File: config.mk
export PLATFORM = asap7
export DESIGN_NAME = regfile_mp_flat
export DESIGN_NICKNAME = d
export VERILOG_FILES = /design/src/rtl/regfile_pkg.sv /design/src/rtl/regfile_mp_if.sv /design/src/rtl/regfile_scoreboard.sv /design/src/rtl/regfile_mp.sv /design/src/flat_wrapper.sv
export SDC_FILE = /design/constraint.sdc
export NUM_CORES = 1
export LEC_CHECK = 0
export ABC_AREA = 1
export ABC_CLOCK_PERIOD_IN_PS = 240
export BUFFER_PORTS_ARGS = -buffer_cell BUFx2_ASAP7_75t_R
export CORE_ASPECT_RATIO = 0.9
export CORE_MARGIN = 1.2
export CORE_UTILIZATION = 41
export CORNER = TC
export DETAILED_ROUTE_END_ITERATION = 16
export PLACE_DENSITY = 0.67
export SYNTH_ARGS = -nofsm -noshare
export SYNTH_HDL_FRONTEND = slang
export SYNTH_SLANG_ARGS = --single-unit
File: constraint.sdc
# times in ps, capacitances in fF
create_clock -name clk -period 240 [get_ports clk]
set_input_delay 12 -clock clk [delete_from_list [all_inputs] [get_ports clk]]
set_output_delay 12 -clock clk [all_outputs]
set_load 2 [all_outputs]
File: src/rtl/regfile_pkg.sv
// Shared constants, types and helpers for the multi-port register file.
// Latency: n/a (compile-time definitions only).
// Backpressure: n/a.
package regfile_pkg;

    localparam int RF_DATA_W   = 19;
    localparam int RF_NUM_REGS = 8;
    localparam int RF_AW       = $clog2(RF_NUM_REGS);

    typedef logic [RF_AW-1:0]     rf_addr_t;
    typedef logic [RF_DATA_W-1:0] rf_data_t;

    // A write or reserve only takes effect when enabled and, with a hardwired
    // zero register, when it does not target register 0.
    function automatic logic rf_eff_wr(input logic en, input logic [31:0] addr,
                                       input logic zero_reg);
        return en && !(zero_reg && (addr == 32'd0));
    endfunction

endpackage

File: src/rtl/regfile_mp_if.sv
// Bundle of read, write, reserve and status signals of the register file.
// Latency: n/a (wiring only).
// Backpressure: none; all ports are fire-and-forget.
interface regfile_mp_if
    import regfile_pkg::*;
#(
    parameter int DATA_W   = RF_DATA_W,
    parameter int NUM_REGS = RF_NUM_REGS,
    parameter int NUM_RD   = 2
);
    localparam int AW = $clog2(NUM_REGS);

    logic [NUM_RD-1:0][AW-1:0]     rd_addr_i;
    logic [NUM_RD-1:0][DATA_W-1:0] rd_data_o;
    logic [NUM_RD-1:0]             rd_busy_o;
    logic                          wr0_en_i;
    logic [AW-1:0]                 wr0_addr_i;
    logic [DATA_W-1:0]             wr0_data_i;
    logic                          wr1_en_i;
    logic [AW-1:0]                 wr1_addr_i;
    logic [DATA_W-1:0]             wr1_data_i;
    logic                          rsv_en_i;
    logic [AW-1:0]                 rsv_addr_i;
    logic                          wr_collision_o;

    modport master (
        output rd_addr_i, wr0_en_i, wr0_addr_i, wr0_data_i,
               wr1_en_i, wr1_addr_i, wr1_data_i, rsv_en_i, rsv_addr_i,
        input  rd_data_o, rd_busy_o, wr_collision_o
    );

    modport slave (
        input  rd_addr_i, wr0_en_i, wr0_addr_i, wr0_data_i,
               wr1_en_i, wr1_addr_i, wr1_data_i, rsv_en_i, rsv_addr_i,
        output rd_data_o, rd_busy_o, wr_collision_o
    );
endinterface

File: src/rtl/regfile_scoreboard.sv
// Per-register busy bits: set by issue-stage reserves, cleared by writebacks.
// Latency: 1 cycle reserve/clear to registered state; busy reads combinational.
// Backpressure: none; callers stall on rd_busy_o themselves.
module regfile_scoreboard
    import regfile_pkg::*;
#(
    parameter int NUM_REGS = RF_NUM_REGS,
    parameter int NUM_RD   = 2,
    parameter int BYPASS   = 1,
    parameter int ZERO_REG = 1,
    localparam int AW      = $clog2(NUM_REGS)
) (
    input  logic                      clk,
    input  logic                      reset,
    input  logic                      wr0_en_i,
    input  logic [AW-1:0]             wr0_addr_i,
    input  logic                      wr1_en_i,
    input  logic [AW-1:0]             wr1_addr_i,
    input  logic                      rsv_en_i,
    input  logic [AW-1:0]             rsv_addr_i,
    input  logic [NUM_RD-1:0][AW-1:0] rd_addr_i,
    output logic [NUM_RD-1:0]         rd_busy_o
);
    logic [NUM_REGS-1:0] busy_q;
    logic [NUM_REGS-1:0] busy_d;
    logic                eff0;
    logic                eff1;
    logic                effr;

    assign eff0 = rf_eff_wr(wr0_en_i, 32'(wr0_addr_i), ZERO_REG != 0);
    assign eff1 = rf_eff_wr(wr1_en_i, 32'(wr1_addr_i), ZERO_REG != 0);
    assign effr = rf_eff_wr(rsv_en_i, 32'(rsv_addr_i), ZERO_REG != 0);

    // Writebacks clear first, then a reserve sets: a newer producer wins.
    always_comb begin
        busy_d = busy_q;
        if (eff0) busy_d[wr0_addr_i] = 1'b0;
        if (eff1) busy_d[wr1_addr_i] = 1'b0;
        if (effr) busy_d[rsv_addr_i] = 1'b1;
    end

    // Busy bit register with synchronous clear.
    always_ff @(posedge clk) begin
        if (reset) busy_q <= '0;
        else       busy_q <= busy_d;
    end

    // Per-port busy view; a same-cycle writeback releases the register early.
    always_comb begin
        rd_busy_o = '0;
        for (int p = 0; p < NUM_RD; p++) begin
            if (ZERO_REG != 0 && rd_addr_i[p] == '0) begin
                rd_busy_o[p] = 1'b0;
            end else if (BYPASS != 0 &&
                         ((eff0 && rd_addr_i[p] == wr0_addr_i) ||
                          (eff1 && rd_addr_i[p] == wr1_addr_i))) begin
                rd_busy_o[p] = effr && (rd_addr_i[p] == rsv_addr_i);
            end else begin
                rd_busy_o[p] = busy_q[rd_addr_i[p]];
            end
        end
    end

endmodule

File: src/rtl/regfile_mp.sv
// Multi-port register file with two prioritised write ports and busy scoreboard.
// Latency: writes visible after 1 cycle (same cycle with BYPASS); reads combinational.
// Backpressure: none; wr1 is silently dropped when it collides with wr0.
module regfile_mp
    import regfile_pkg::*;
#(
    parameter int DATA_W   = RF_DATA_W,
    parameter int NUM_REGS = RF_NUM_REGS,
    parameter int NUM_RD   = 2,
    parameter int BYPASS   = 1,
    parameter int ZERO_REG = 1
) (
    input  logic         clk,
    input  logic         reset,
    regfile_mp_if.slave  bus
);
    localparam int AW = $clog2(NUM_REGS);

    logic [NUM_REGS-1:0][DATA_W-1:0] mem_q;
    logic [NUM_REGS-1:0][DATA_W-1:0] mem_d;
    logic [NUM_RD-1:0][DATA_W-1:0]   rd_data;
    logic                            collision_q;
    logic                            collision_d;
    logic                            eff0;
    logic                            eff1;

    assign eff0 = rf_eff_wr(bus.wr0_en_i, 32'(bus.wr0_addr_i), ZERO_REG != 0);
    assign eff1 = rf_eff_wr(bus.wr1_en_i, 32'(bus.wr1_addr_i), ZERO_REG != 0);

    // Write arbitration: wr0 is applied last so it overrides wr1 on a tie.
    always_comb begin
        mem_d       = mem_q;
        collision_d = eff0 && eff1 && (bus.wr0_addr_i == bus.wr1_addr_i);
        if (eff1) mem_d[bus.wr1_addr_i] = bus.wr1_data_i;
        if (eff0) mem_d[bus.wr0_addr_i] = bus.wr0_data_i;
    end

    // Storage array and collision pulse flop.
    always_ff @(posedge clk) begin
        if (reset) begin
            mem_q       <= '0;
            collision_q <= 1'b0;
        end else begin
            mem_q       <= mem_d;
            collision_q <= collision_d;
        end
    end

    // Read muxes with optional same-cycle forwarding of write data.
    always_comb begin
        rd_data = '0;
        for (int p = 0; p < NUM_RD; p++) begin
            if (ZERO_REG != 0 && bus.rd_addr_i[p] == '0) begin
                rd_data[p] = '0;
            end else if (BYPASS != 0 && eff0 && bus.rd_addr_i[p] == bus.wr0_addr_i) begin
                rd_data[p] = bus.wr0_data_i;
            end else if (BYPASS != 0 && eff1 && bus.rd_addr_i[p] == bus.wr1_addr_i) begin
                rd_data[p] = bus.wr1_data_i;
            end else begin
                rd_data[p] = mem_q[bus.rd_addr_i[p]];
            end
        end
    end

    assign bus.rd_data_o      = rd_data;
    assign bus.wr_collision_o = collision_q;

    regfile_scoreboard #(
        .NUM_REGS (NUM_REGS),
        .NUM_RD   (NUM_RD),
        .BYPASS   (BYPASS),
        .ZERO_REG (ZERO_REG)
    ) u_scoreboard (
        .clk        (clk),
        .reset      (reset),
        .wr0_en_i   (bus.wr0_en_i),
        .wr0_addr_i (bus.wr0_addr_i),
        .wr1_en_i   (bus.wr1_en_i),
        .wr1_addr_i (bus.wr1_addr_i),
        .rsv_en_i   (bus.rsv_en_i),
        .rsv_addr_i (bus.rsv_addr_i),
        .rd_addr_i  (bus.rd_addr_i),
        .rd_busy_o  (bus.rd_busy_o)
    );

endmodule

File: src/flat_wrapper.sv
// flat-port wrapper written by rule: the top's interface ports become plain ports
module regfile_mp_flat import regfile_pkg::*;
#(
    parameter int DATA_W   = RF_DATA_W,
    parameter int NUM_REGS = RF_NUM_REGS,
    parameter int NUM_RD   = 2,
    parameter int BYPASS   = 1,
    parameter int ZERO_REG = 1
)
  (clk, reset, bus_rd_addr_i, bus_wr0_en_i, bus_wr0_addr_i, bus_wr0_data_i, bus_wr1_en_i, bus_wr1_addr_i, bus_wr1_data_i, bus_rsv_en_i, bus_rsv_addr_i, bus_rd_data_o, bus_rd_busy_o, bus_wr_collision_o);
  regfile_mp_if #(.DATA_W(DATA_W), .NUM_REGS(NUM_REGS), .NUM_RD(NUM_RD)) bus_i ();
  input  logic clk;
  input  logic reset;
  input wire logic [$bits(bus_i.rd_addr_i)-1:0] bus_rd_addr_i;
  input wire logic [$bits(bus_i.wr0_en_i)-1:0] bus_wr0_en_i;
  input wire logic [$bits(bus_i.wr0_addr_i)-1:0] bus_wr0_addr_i;
  input wire logic [$bits(bus_i.wr0_data_i)-1:0] bus_wr0_data_i;
  input wire logic [$bits(bus_i.wr1_en_i)-1:0] bus_wr1_en_i;
  input wire logic [$bits(bus_i.wr1_addr_i)-1:0] bus_wr1_addr_i;
  input wire logic [$bits(bus_i.wr1_data_i)-1:0] bus_wr1_data_i;
  input wire logic [$bits(bus_i.rsv_en_i)-1:0] bus_rsv_en_i;
  input wire logic [$bits(bus_i.rsv_addr_i)-1:0] bus_rsv_addr_i;
  output wire logic [$bits(bus_i.rd_data_o)-1:0] bus_rd_data_o;
  output wire logic [$bits(bus_i.rd_busy_o)-1:0] bus_rd_busy_o;
  output wire logic [$bits(bus_i.wr_collision_o)-1:0] bus_wr_collision_o;
  assign bus_i.rd_addr_i = bus_rd_addr_i;
  assign bus_i.wr0_en_i = bus_wr0_en_i;
  assign bus_i.wr0_addr_i = bus_wr0_addr_i;
  assign bus_i.wr0_data_i = bus_wr0_data_i;
  assign bus_i.wr1_en_i = bus_wr1_en_i;
  assign bus_i.wr1_addr_i = bus_wr1_addr_i;
  assign bus_i.wr1_data_i = bus_wr1_data_i;
  assign bus_i.rsv_en_i = bus_rsv_en_i;
  assign bus_i.rsv_addr_i = bus_rsv_addr_i;
  assign bus_rd_data_o = bus_i.rd_data_o;
  assign bus_rd_busy_o = bus_i.rd_busy_o;
  assign bus_wr_collision_o = bus_i.wr_collision_o;
  regfile_mp #(.DATA_W(DATA_W), .NUM_REGS(NUM_REGS), .NUM_RD(NUM_RD), .BYPASS(BYPASS), .ZERO_REG(ZERO_REG)) u_core (.clk(clk), .reset(reset), .bus(bus_i));
endmodule
==> flow_metrics.py, run 1 <==
metrics = {
    "status": {
        "status": "finished with violations",
        "violations": "setup timing",
    },
    "finish": {
        "final_common_cell": "AOI21x1",
        "final_cell_area_um2": 232.2,
        "drive_above_1_share_pct": 32.52,
        "insertedDiodeCount": 0,
        "regArea_um2": 41.12,
        "area_growth_syn_to_layout_pct": 19.86,
        "fill_cells": 2309,
        "nNetsFinal": 2022,
        "final_cell_mix": "AOI21x1, NAND2x1, BUFx3",
        "multi_input_area_um2": 131.5,
    },
    "setup_path": {
        "path_max_fanout": 2,
        "cpMostUsedCell": "AOI21x1",
        "r2r_setup_slack_ps": 95,
        "critPathKind": "reg2out",
        "slowest_delay_ps": 54,
        "crit_family": "compound AO/OA/AOI/OAI gates",
        "endpoint_kind": "output pin",
        "crit_arrival_ps": 270,
        "critPathLaunchType": "flop",
        "crit_path_cell_trace": "INVx2 -> BUFx6f -> NAND2x2 -> AO21x1 -> AOI21x1 -> OAI21x1 -> AOI21x1 -> BUFx3",
        "cp.required_ps": 228,
        "critical-path-slowest-cell": "DFFHQNx1",
        "path_buf_inv": 3,
    },
    "power": {
        "p_per_area_nw_per_um2": 10880,
        "peakVddDrop_uv": 5238,
        "p_total_uw": 2526,
        "leakage_uw": 0.2245,
    },
    "routing": {
        "avgRoutedWirePerCell_um": 2.905,
        "vias_per_cell": 8.047,
        "drt_iter0_drc": 268,
        "routed-wl-m4_um": 1042,
        "postRouteAntennaNets": 0,
        "wl_m2_um": 2135,
        "vias": 17120,
        "route.detailed.drc": 0,
        "dr.pass1.iters": 4,
        "wl_um": 6179,
        "wl_m3_um": 2811,
    },
    "timing": {
        "fmax_mhz": 3540,
        "period_share_pct": 117.7,
        "rsz0062_at_grt": "yes",
        "drv_slew": 0,
        "hold_viol_final": 0,
        "fin_ws_ps": -42.48,
        "max_slew.worst_pin.slew_ps": 145.5,
        "min_period_ps": 282.5,
        "setup_viol": 40,
        "finalClockSkew_ps": 0,
        "relSlewSlack_pct": 54.52,
    },
    "grt": {
        "grt_pass1_wl_um": 8996,
        "grt_pass1_vias": 14890,
        "grt_use_total_pct": 12.67,
        "grt.overflow.total": 0,
        "grt_max_degree": 59,
    },
    "synthesis": {
        "synth_cell_types": 37,
        "yosysTopAreaCellShare_pct": 21.23,
        "syn_area_um2": 193.7,
        "synth_adder_area_share_pct": 0,
        "synth_xor_area_share_pct": 1.799,
        "synth_comb_area_leader": "compound AO/OA/AOI/OAI gates",
        "synth-compound-area-share_pct": 40.50,
        "ys_warn_count": 1,
        "yosys.area_share.simple_pct": 25.53,
        "synthCells": 1676,
        "yosys_register_bits": 141,
        "synth_nets": 1734,
        "synth.avg_cell_area_um2": 0.1156,
        "synth.yosys.seq_area_share_pct": 21.23,
        "synth.area.top_cells": "DFFHQNx1, AOI21x1, NAND2x1, OAI21x1, NOR2x1",
        "yosysTopAreaCell": "DFFHQNx1",
    },
    "place": {
        "gp_congestion": 0.6281,
        "io_buffers": 98,
        "place_area_um2": 211.9,
        "dpl.hpwl_um": 4580,
    },
    "clock_network": {
        "cts_tree": "built",
        "path_clk_slew_ps": 13,
        "cts_buffers": 17,
        "htreeDepth": 4,
        "clk_path_buf_depth": 2,
        "clk_latency_ps": 81,
        "cts.sinks": 141,
        "root_buffer": "BUFx8",
    },
    "min_path": {
        "hold_class": "in2reg",
    },
    "floorplanning": {
        "die_w_um": 25.31,
        "fp-row-count": 75,
        "initial_core_util_pct": 41.88,
        "io_pins": 99,
        "die-area_um2": 582.7,
        "core_um2": 462.6,
        "die_height_um": 23.02,
    },
    "flow_run": {
        "maxCapViolCount": 0,
    },
}
layout make-up:
| cell class | instances | share of cell area (%) |
|---|---|---|
| multi-input cells | 1224 | 56.62 |
| repair buffers | 429 | 17.31 |
| well taps | 150 | 1.884 |
| clock inverters | 6 | 0.2010 |
| inverters | 151 | 3.253 |
| clock buffers | 26 | 3.027 |
| flip-flops and latches | 141 | 17.71 |
path summary, 6_finish.rpt:
check / start / endpoint / cells past startpoint
worst max-delay path: u_core.mem_q[118] / bus_rd_data_o[4] / 8
worst min-delay path: bus_wr1_addr_i[0] / u_core.bus.wr_collision_o / 5
worst max register to register: u_core.mem_q[136] / u_core.mem_q[136] / 4
worst min register to register: u_core.mem_q[93] / u_core.mem_q[93] / 2
cells by family (layout without fill, tap and decap cells):
group,count (synthesis),count (layout)
AND/OR/NAND/NOR,520,520
AO/OA/AOI/OAI,683,683
flip-flops,141,141
buffers and inverters,311,612
XOR/XNOR,21,21
worst register-to-register path: cells and delay by family (launching register included):
family	cells	stage delay, ps
flip-flops	1	56
AO/OA/AOI/OAI	2	35
buffers and inverters	2	44
report_power, final:
part	total [uW]	switching (uW)	internal (uW)	leakage [uW]
clock network	968	347	621	0.0114
registers	785	30.9	754	0.0314
logic	773	453	320	0.182
registers in the layout (all words and copies together), names as in the netlist:
register	cells
u_core.bus.wr_collision_o	1
u_core.mem_q	133
u_core.u_scoreboard.busy_q	7
through the flow:
step | setup TNS, ps | utilization, % | hold slack, ps | cells | setup slack, ps
5_1_grt | -1619 | 50.19 | 2.606 | 2127 | -53.44
3_3_place_gp | -336.1 | 45.82 | 44.47 | 1950 | -15.23
3_5_place_dp | -475.7 | 45.82 | 44.87 | 1950 | -16.35
6_report | -1259 | 50.19 | 3.074 | 2127 | -42.48
2_1_floorplan | 0 | - | 23.07 | 1676 | 17.97
4_1_cts | -1328 | 49.83 | 0.8185 | 2109 | -44.95
synth_stat cells:
library cell,instances
INVx2,5
OR3x1,23
XNOR2x2,7
NAND2x2,1
INVx3,2
INVx5,1
BUFx3,33
AND3x1,9
NOR2x1,187
INVx4,1
AOI22x1,40
AND2x4,2
AO21x1,127
OR4x1,2
AOI211x1,41
AND4x1,12
BUFx5,2
NAND2x1,222
NAND3x2,2
XNOR2x1,8
BUFx2,87
DFFHQNx1,141
NOR3x2,1
AND2x2,16
BUFx6f,15
NOR2x2,11
NOR3x1,18
OAI21x1,166
OA21x2,77
INVx1,142
AOI21x1,230
XOR2x2,6
BUFx12f,1
OAI22x1,2
BUFx4,9
BUFx4f,13
NAND3x1,14
what timing repair did:
item,CTS,global route
endpoints found under the hold margin,112,0
endpoints found under the setup margin,40,40
gates resized for setup,82,6
pin swaps,111,61
hold buffers,94,0
setup buffers,33,18
routing by layer:
metal | vias to the layer above | GRT usage [%] | part of all wire [%]
M3 | 1441 | 23.95 | 45
M1 | 6153 | - | -
M6 | 2 | 0 | 0
M7 | - | 0 | 0.016
M5 | 4 | 2.951 | 3.0
M2 | 9336 | 29.97 | 35
M4 | 180 | 5.094 | 17
Power figures use the tool's default switching activity.
==> run 2: changes to the inputs <==
==> constraint.sdc (replaced) <==
# times in ps, capacitances in fF
create_clock -name clk -period 240 [get_ports clk]
set_input_delay 36 -clock clk [delete_from_list [all_inputs] [get_ports clk]]
set_output_delay 36 -clock clk [all_outputs]
set_load 2 [all_outputs]
==> run 2 against run 1 <==
Highest routed layer is now M5. Critical endpoint is now bus_rd_data_o[5]. Combinational power hardly changed. Clock skew stayed put. Sequential share of layout area hardly changed. The flow still finishes with violations (setup timing). First-iteration DRC count is 15% lower. Sequential power hardly changed. Final area hardly changed.
==> flow_metrics.py, run 2 (same netlist as run 1, synthesis figures left out) <==
metrics = {
    "status": {
        "status": "finished with violations",
        "violations": "setup timing",
    },
    "clock_network": {
        "htreeDepth": 4,
        "clk_path_buf_depth": 2,
        "root_buffer": "BUFx8",
        "path_clk_slew_ps": 13,
        "cts_tree": "built",
        "clk_latency_ps": 81,
        "cts.sinks": 141,
        "cts_buffers": 17,
    },
    "floorplanning": {
        "io_pins": 99,
        "die_w_um": 25.31,
        "core_um2": 462.6,
        "die-area_um2": 582.7,
        "fp-row-count": 75,
        "die_height_um": 23.02,
        "initial_core_util_pct": 41.88,
    },
    "power": {
        "p_per_area_nw_per_um2": 10900,
        "peakVddDrop_uv": 5660,
        "leakage_uw": 0.2255,
        "p_total_uw": 2529,
    },
    "place": {
        "io_buffers": 98,
        "dpl.hpwl_um": 4685,
        "gp_congestion": 0.6560,
    },
    "timing": {
        "relSlewSlack_pct": 63.92,
        "min_period_ps": 307.1,
        "rsz0062_at_grt": "yes",
        "fmax_mhz": 3256,
        "setup_viol": 40,
        "fin_ws_ps": -67.15,
        "max_slew.worst_pin.slew_ps": 115.5,
        "finalClockSkew_ps": 0,
        "drv_slew": 0,
        "period_share_pct": 128.0,
        "hold_viol_final": 0,
        "setup_tns_ps": -2108,
    },
    "setup_path": {
        "r2r_setup_slack_ps": 87,
        "critPathLaunchType": "flop",
        "r2r_start": "u_core.mem_q[143]",
        "rr_worst_depth": 4,
        "endpoint_kind": "output pin",
        "cp.required_ps": 204,
        "critPathKind": "reg2out",
        "path_max_fanout": 3,
        "rr_endpoint": "u_core.mem_q[143]",
        "endpoint": "bus_rd_data_o[5]",
        "startpoint": "u_core.mem_q[24]",
        "crit_arrival_ps": 271,
    },
    "finish": {
        "final_cell_mix": "BUFx3, AOI21x1, NAND2x1",
        "top_register": "u_core.mem_q",
        "final_common_cell": "BUFx3",
        "largest_reg_flops": 133,
        "drive_above_1_share_pct": 31.48,
        "insertedDiodeCount": 0,
        "area_growth_syn_to_layout_pct": 19.77,
        "nNetsFinal": 1986,
        "fill_cells": 2312,
    },
    "grt": {
        "grt_pass1_wl_um": 8970,
        "grt_use_total_pct": 12.66,
        "grt.overflow.total": 0,
        "grt_pass1_vias": 14680,
        "grt_max_degree": 35,
    },
    "routing": {
        "wl_um": 6213,
        "vias": 16920,
        "vias_per_cell": 8.090,
        "route.detailed.drc": 0,
        "dr.pass1.iters": 4,
        "avgRoutedWirePerCell_um": 2.971,
        "postRouteAntennaNets": 0,
        "drt_iter0_drc": 228,
    },
    "min_path": {
        "hold_class": "in2reg",
    },
    "flow_run": {
        "maxCapViolCount": 0,
    },
}
run 2: cell types whose count changed in the layout (fill, tap and decap cells not counted), moves of 4 or more:
| cell | delta |
|---|---|
| BUFx2 | -80 |
| BUFx6f | +6 |
| BUFx12f | +4 |
| INVx1 | +4 |
| BUFx3 | +33 |
| INVx2 | -7 |
run 2: routing by layer:
layer / routed length (um) / part of all wire (%) / global-route usage (%) / vias to the layer above
M7: 0 / 0 / 0 / -
M3: 2930 / 47 / 24.83 / 1452
M2: 2197 / 35 / 29.56 / 9234
M1: - / - / - / 6074
M5: 147 / 2.4 / 2.284 / 0
M4: 937 / 15 / 4.969 / 157
M6: 0 / 0 / 0 / 0
run 2: worst min-delay path by stage:
stage | startpoint | end | slack, ps | depth (start not counted)
floorplan | bus_wr1_data_i[7] | u_core.mem_q[64] | 47 | 2
global placement | bus_wr1_data_i[11] | u_core.mem_q[68] | 68 | 3
detailed placement | bus_wr1_data_i[11] | u_core.mem_q[68] | 68 | 3
CTS | bus_wr0_data_i[18] | u_core.mem_q[151] | 0.8 | 3
global route | bus_wr1_data_i[12] | u_core.mem_q[69] | 2 | 4
finish | bus_wr1_data_i[12] | u_core.mem_q[69] | 4 | 4
run 2: worst max-delay path, stage by stage (launching register included):
cell and delay, ps:
DFFHQNx1 48, INVx1 21, AND3x1 33, OAI21x1 11
NAND2x1 23, NAND2x1 14, NAND2x1 17, BUFx3 21
run 2: area by class of cell:
type | count | area, um2 | share of cell area, %
clock buffers | 22 | 6.663 | 2.872
multi-input cells | 1225 | 132.3 | 57.03
flip-flops and latches | 141 | 41.12 | 17.72
clock inverters | 10 | 1.064 | 0.4588
well taps | 150 | 4.374 | 1.885
inverters | 151 | 7.582 | 3.268
repair buffers | 392 | 38.88 | 16.76
run 2: repair_timing:
item / 4_1_cts / 5_1_grt
gates cloned: 1 / 2
endpoints found under the hold margin: 26 / 1
setup buffers: 44 / 13
setup endpoints to repair: 40 / 40
resized for setup: 105 / 18
hold buffers: 22 / 1
pin swaps: 119 / 64
run 2: per-stage QoR:
stage / instances / util (%) / cell area [um2] / hold WS, ps / setup WS, ps
floorplan: 1676 / - / 195.9 / 47.07 / -22.85
global placement: 1976 / 46.39 / 214.6 / 67.73 / -64.75
detailed placement: 1976 / 46.39 / 214.6 / 68.17 / -66.38
CTS: 2075 / 49.75 / 230.1 / 0.7757 / -69.90
global route: 2091 / 50.16 / 232.0 / 1.502 / -78.03
finish: 2091 / 50.16 / 232.0 / 3.962 / -67.15
run 2: power by group:
part | internal [uW] | leakage [uW] | switching [uW]
Clock | 612 | 0.0115 | 358
Sequential | 753 | 0.0314 | 30.4
Combinational | 320 | 0.183 | 455
Total | 1680 | 0.226 | 844
==> run 3: changes to the inputs <==
--- a/config.mk
+++ b/config.mk
@@ -8,12 +8,14 @@
 export ABC_AREA = 1
 export ABC_CLOCK_PERIOD_IN_PS = 240
 export BUFFER_PORTS_ARGS = -buffer_cell BUFx2_ASAP7_75t_R
+export CAP_MARGIN = 15
 export CORE_ASPECT_RATIO = 0.9
 export CORE_MARGIN = 1.2
 export CORE_UTILIZATION = 41
 export CORNER = TC
 export DETAILED_ROUTE_END_ITERATION = 16
 export PLACE_DENSITY = 0.67
+export SKIP_CTS_REPAIR_TIMING = 1
 export SYNTH_ARGS = -nofsm -noshare
 export SYNTH_HDL_FRONTEND = slang
 export SYNTH_SLANG_ARGS = --single-unit
==> run 3 against run 2 <==
The run still ends with setup timing unresolved. Critical endpoint unchanged. Largest power group unchanged. Clock-buffer cell count did not move. Critical path depth did not move. Power fell by 0.64%. First-iteration DRC count fell by 4.8%. Clock skew did not move. Worst setup slack improved by 0.58 ps. Maximum frequency rose by 0.19%. Sequential power barely moved.
==> flow_metrics.py, run 3 (same netlist as run 1, synthesis figures left out) <==
metrics = {
    "timing": {
        "fin_ws_ps": -66.57,
        "max_slew.worst_pin.slew_ps": 112.0,
        "relSlewSlack_pct": 64.99,
        "setup_tns_ps": -2162,
        "drv_slew": 0,
        "min_period_ps": 306.6,
        "rsz0062_at_grt": "yes",
        "setup_viol": 40,
        "hold_viol_final": 0,
        "finalClockSkew_ps": 0,
        "fmax_mhz": 3262,
        "period_share_pct": 127.7,
    },
    "setup_path": {
        "path_max_fanout": 3,
        "crit_arrival_ps": 271,
        "cp.required_ps": 204,
        "r2r_start": "u_core.mem_q[143]",
        "critPathKind": "reg2out",
        "r2r_setup_slack_ps": 103,
        "crit_path_cell_trace": "INVx1 -> AND3x1 -> OAI21x1 -> NAND2x1 -> NAND2x1 -> NAND2x1 -> BUFx3",
        "rr_worst_depth": 3,
        "cpMostUsedCell": "NAND2x1",
        "rr_endpoint": "u_core.mem_q[143]",
        "endpoint_kind": "output pin",
        "slowest_delay_ps": 49,
        "critPathLaunchType": "flop",
        "critical-path-slowest-cell": "DFFHQNx1",
    },
    "grt": {
        "grt_pass1_wl_um": 8805,
        "grt_pass1_vias": 14280,
        "grt_max_degree": 35,
        "grt.overflow.total": 0,
        "grt_use_total_pct": 12.45,
    },
    "power": {
        "p_per_area_nw_per_um2": 10950,
        "leakage_uw": 0.2208,
        "peakVddDrop_uv": 5656,
        "p_total_uw": 2513,
    },
    "status": {
        "violations": "setup timing",
        "status": "finished with violations",
    },
    "floorplanning": {
        "die-area_um2": 582.7,
        "initial_core_util_pct": 41.88,
        "fp-row-count": 75,
        "io_pins": 99,
        "die_w_um": 25.31,
        "die_height_um": 23.02,
        "core_um2": 462.6,
    },
    "finish": {
        "multi_input_area_um2": 132.1,
        "final_cell_mix": "AOI21x1, NAND2x1, BUFx3",
        "regArea_um2": 41.12,
        "drive_above_1_share_pct": 30.46,
        "largest_reg_flops": 133,
        "insertedDiodeCount": 0,
        "final_common_cell": "AOI21x1",
        "fill_cells": 2328,
        "area_growth_syn_to_layout_pct": 18.43,
        "top_register": "u_core.mem_q",
        "nNetsFinal": 1962,
    },
    "clock_network": {
        "cts_buffers": 17,
        "clk_path_buf_depth": 2,
        "cts_tree": "built",
        "clk_latency_ps": 81,
        "cts.sinks": 141,
        "root_buffer": "BUFx8",
        "path_clk_slew_ps": 13,
        "htreeDepth": 4,
    },
    "min_path": {
        "min_path_cells": 3,
        "hold_class": "in2reg",
        "hold_path_end": "u_core.u_scoreboard.busy_q[3]",
        "min_from": "bus_rsv_addr_i[2]",
    },
    "routing": {
        "vias": 16770,
        "postRouteAntennaNets": 0,
        "dr.pass1.iters": 4,
        "routed-wl-m4_um": 944,
        "route.detailed.drc": 0,
        "wl_um": 6123,
        "drt_iter0_drc": 217,
        "wl_m2_um": 2161,
        "avgRoutedWirePerCell_um": 2.962,
        "vias_per_cell": 8.115,
        "wl_m3_um": 2894,
    },
    "place": {
        "io_buffers": 98,
        "dpl.hpwl_um": 4685,
        "dp_slack_ps": -66.38,
        "gp_congestion": 0.6560,
    },
    "flow_run": {
        "maxCapViolCount": 0,
    },
}
[run 3: how the worst max path moves through the flow]
stage	end	slack (ps)	from
after detailed placement	bus_rd_data_o[8]	-66	bus_rd_addr_i[1]
after floorplan	bus_rd_data_o[19]	-23	bus_wr1_addr_i[2]
after global placement	bus_rd_data_o[8]	-65	bus_rd_addr_i[1]
after global routing	bus_rd_data_o[5]	-78	u_core.mem_q[119]
after CTS	bus_rd_data_o[5]	-78	u_core.mem_q[119]
final	bus_rd_data_o[5]	-67	u_core.mem_q[24]
[run 3: power by group]
group,leakage [uW],switching (uW),internal (uW)
Combinational,0.178,449,311
Clock,0.0115,356,612
Sequential,0.0314,31.4,754
Total,0.221,836,1680
[run 3: layer usage]
metal	vias up	track usage, %	part of all wire [%]
M4	150	4.976	15
M2	9143	29.16	35
M3	1452	24.38	47
M7	-	0	0
M6	0	0	0
M1	6029	-	-
M5	0	2.098	2.0
[run 3: through the flow]
step	util (%)	cell area [um2]	instances	hold WS, ps
6_report	49.59	229.4	2067	3.697
5_1_grt	49.59	229.4	2067	0.2688
4_1_cts	48.06	222.3	2008	-16.15
3_5_place_dp	46.39	214.6	1976	68.17
3_3_place_gp	46.39	214.6	1976	67.73
2_1_floorplan	-	195.9	1676	47.07
[run 3: layout make-up]
type,instances,share of cell area (%)
Multi-Input combinational cell,1225,57.57
Timing Repair Buffer,368,15.93
Tap cell,150,1.907
Clock buffer,22,2.905
Clock inverter,10,0.4640
Inverter,151,3.299
Sequential cell,141,17.92
[run 3: critical path, delay by kind of cell (launching register included)]
| family | cells | cell delay [ps] |
|---|---|---|
| AO/OA/AOI/OAI | 1 | 12 |
| buffers and inverters | 2 | 43 |
| flip-flops | 1 | 49 |
| AND/OR/NAND/NOR | 4 | 85 |
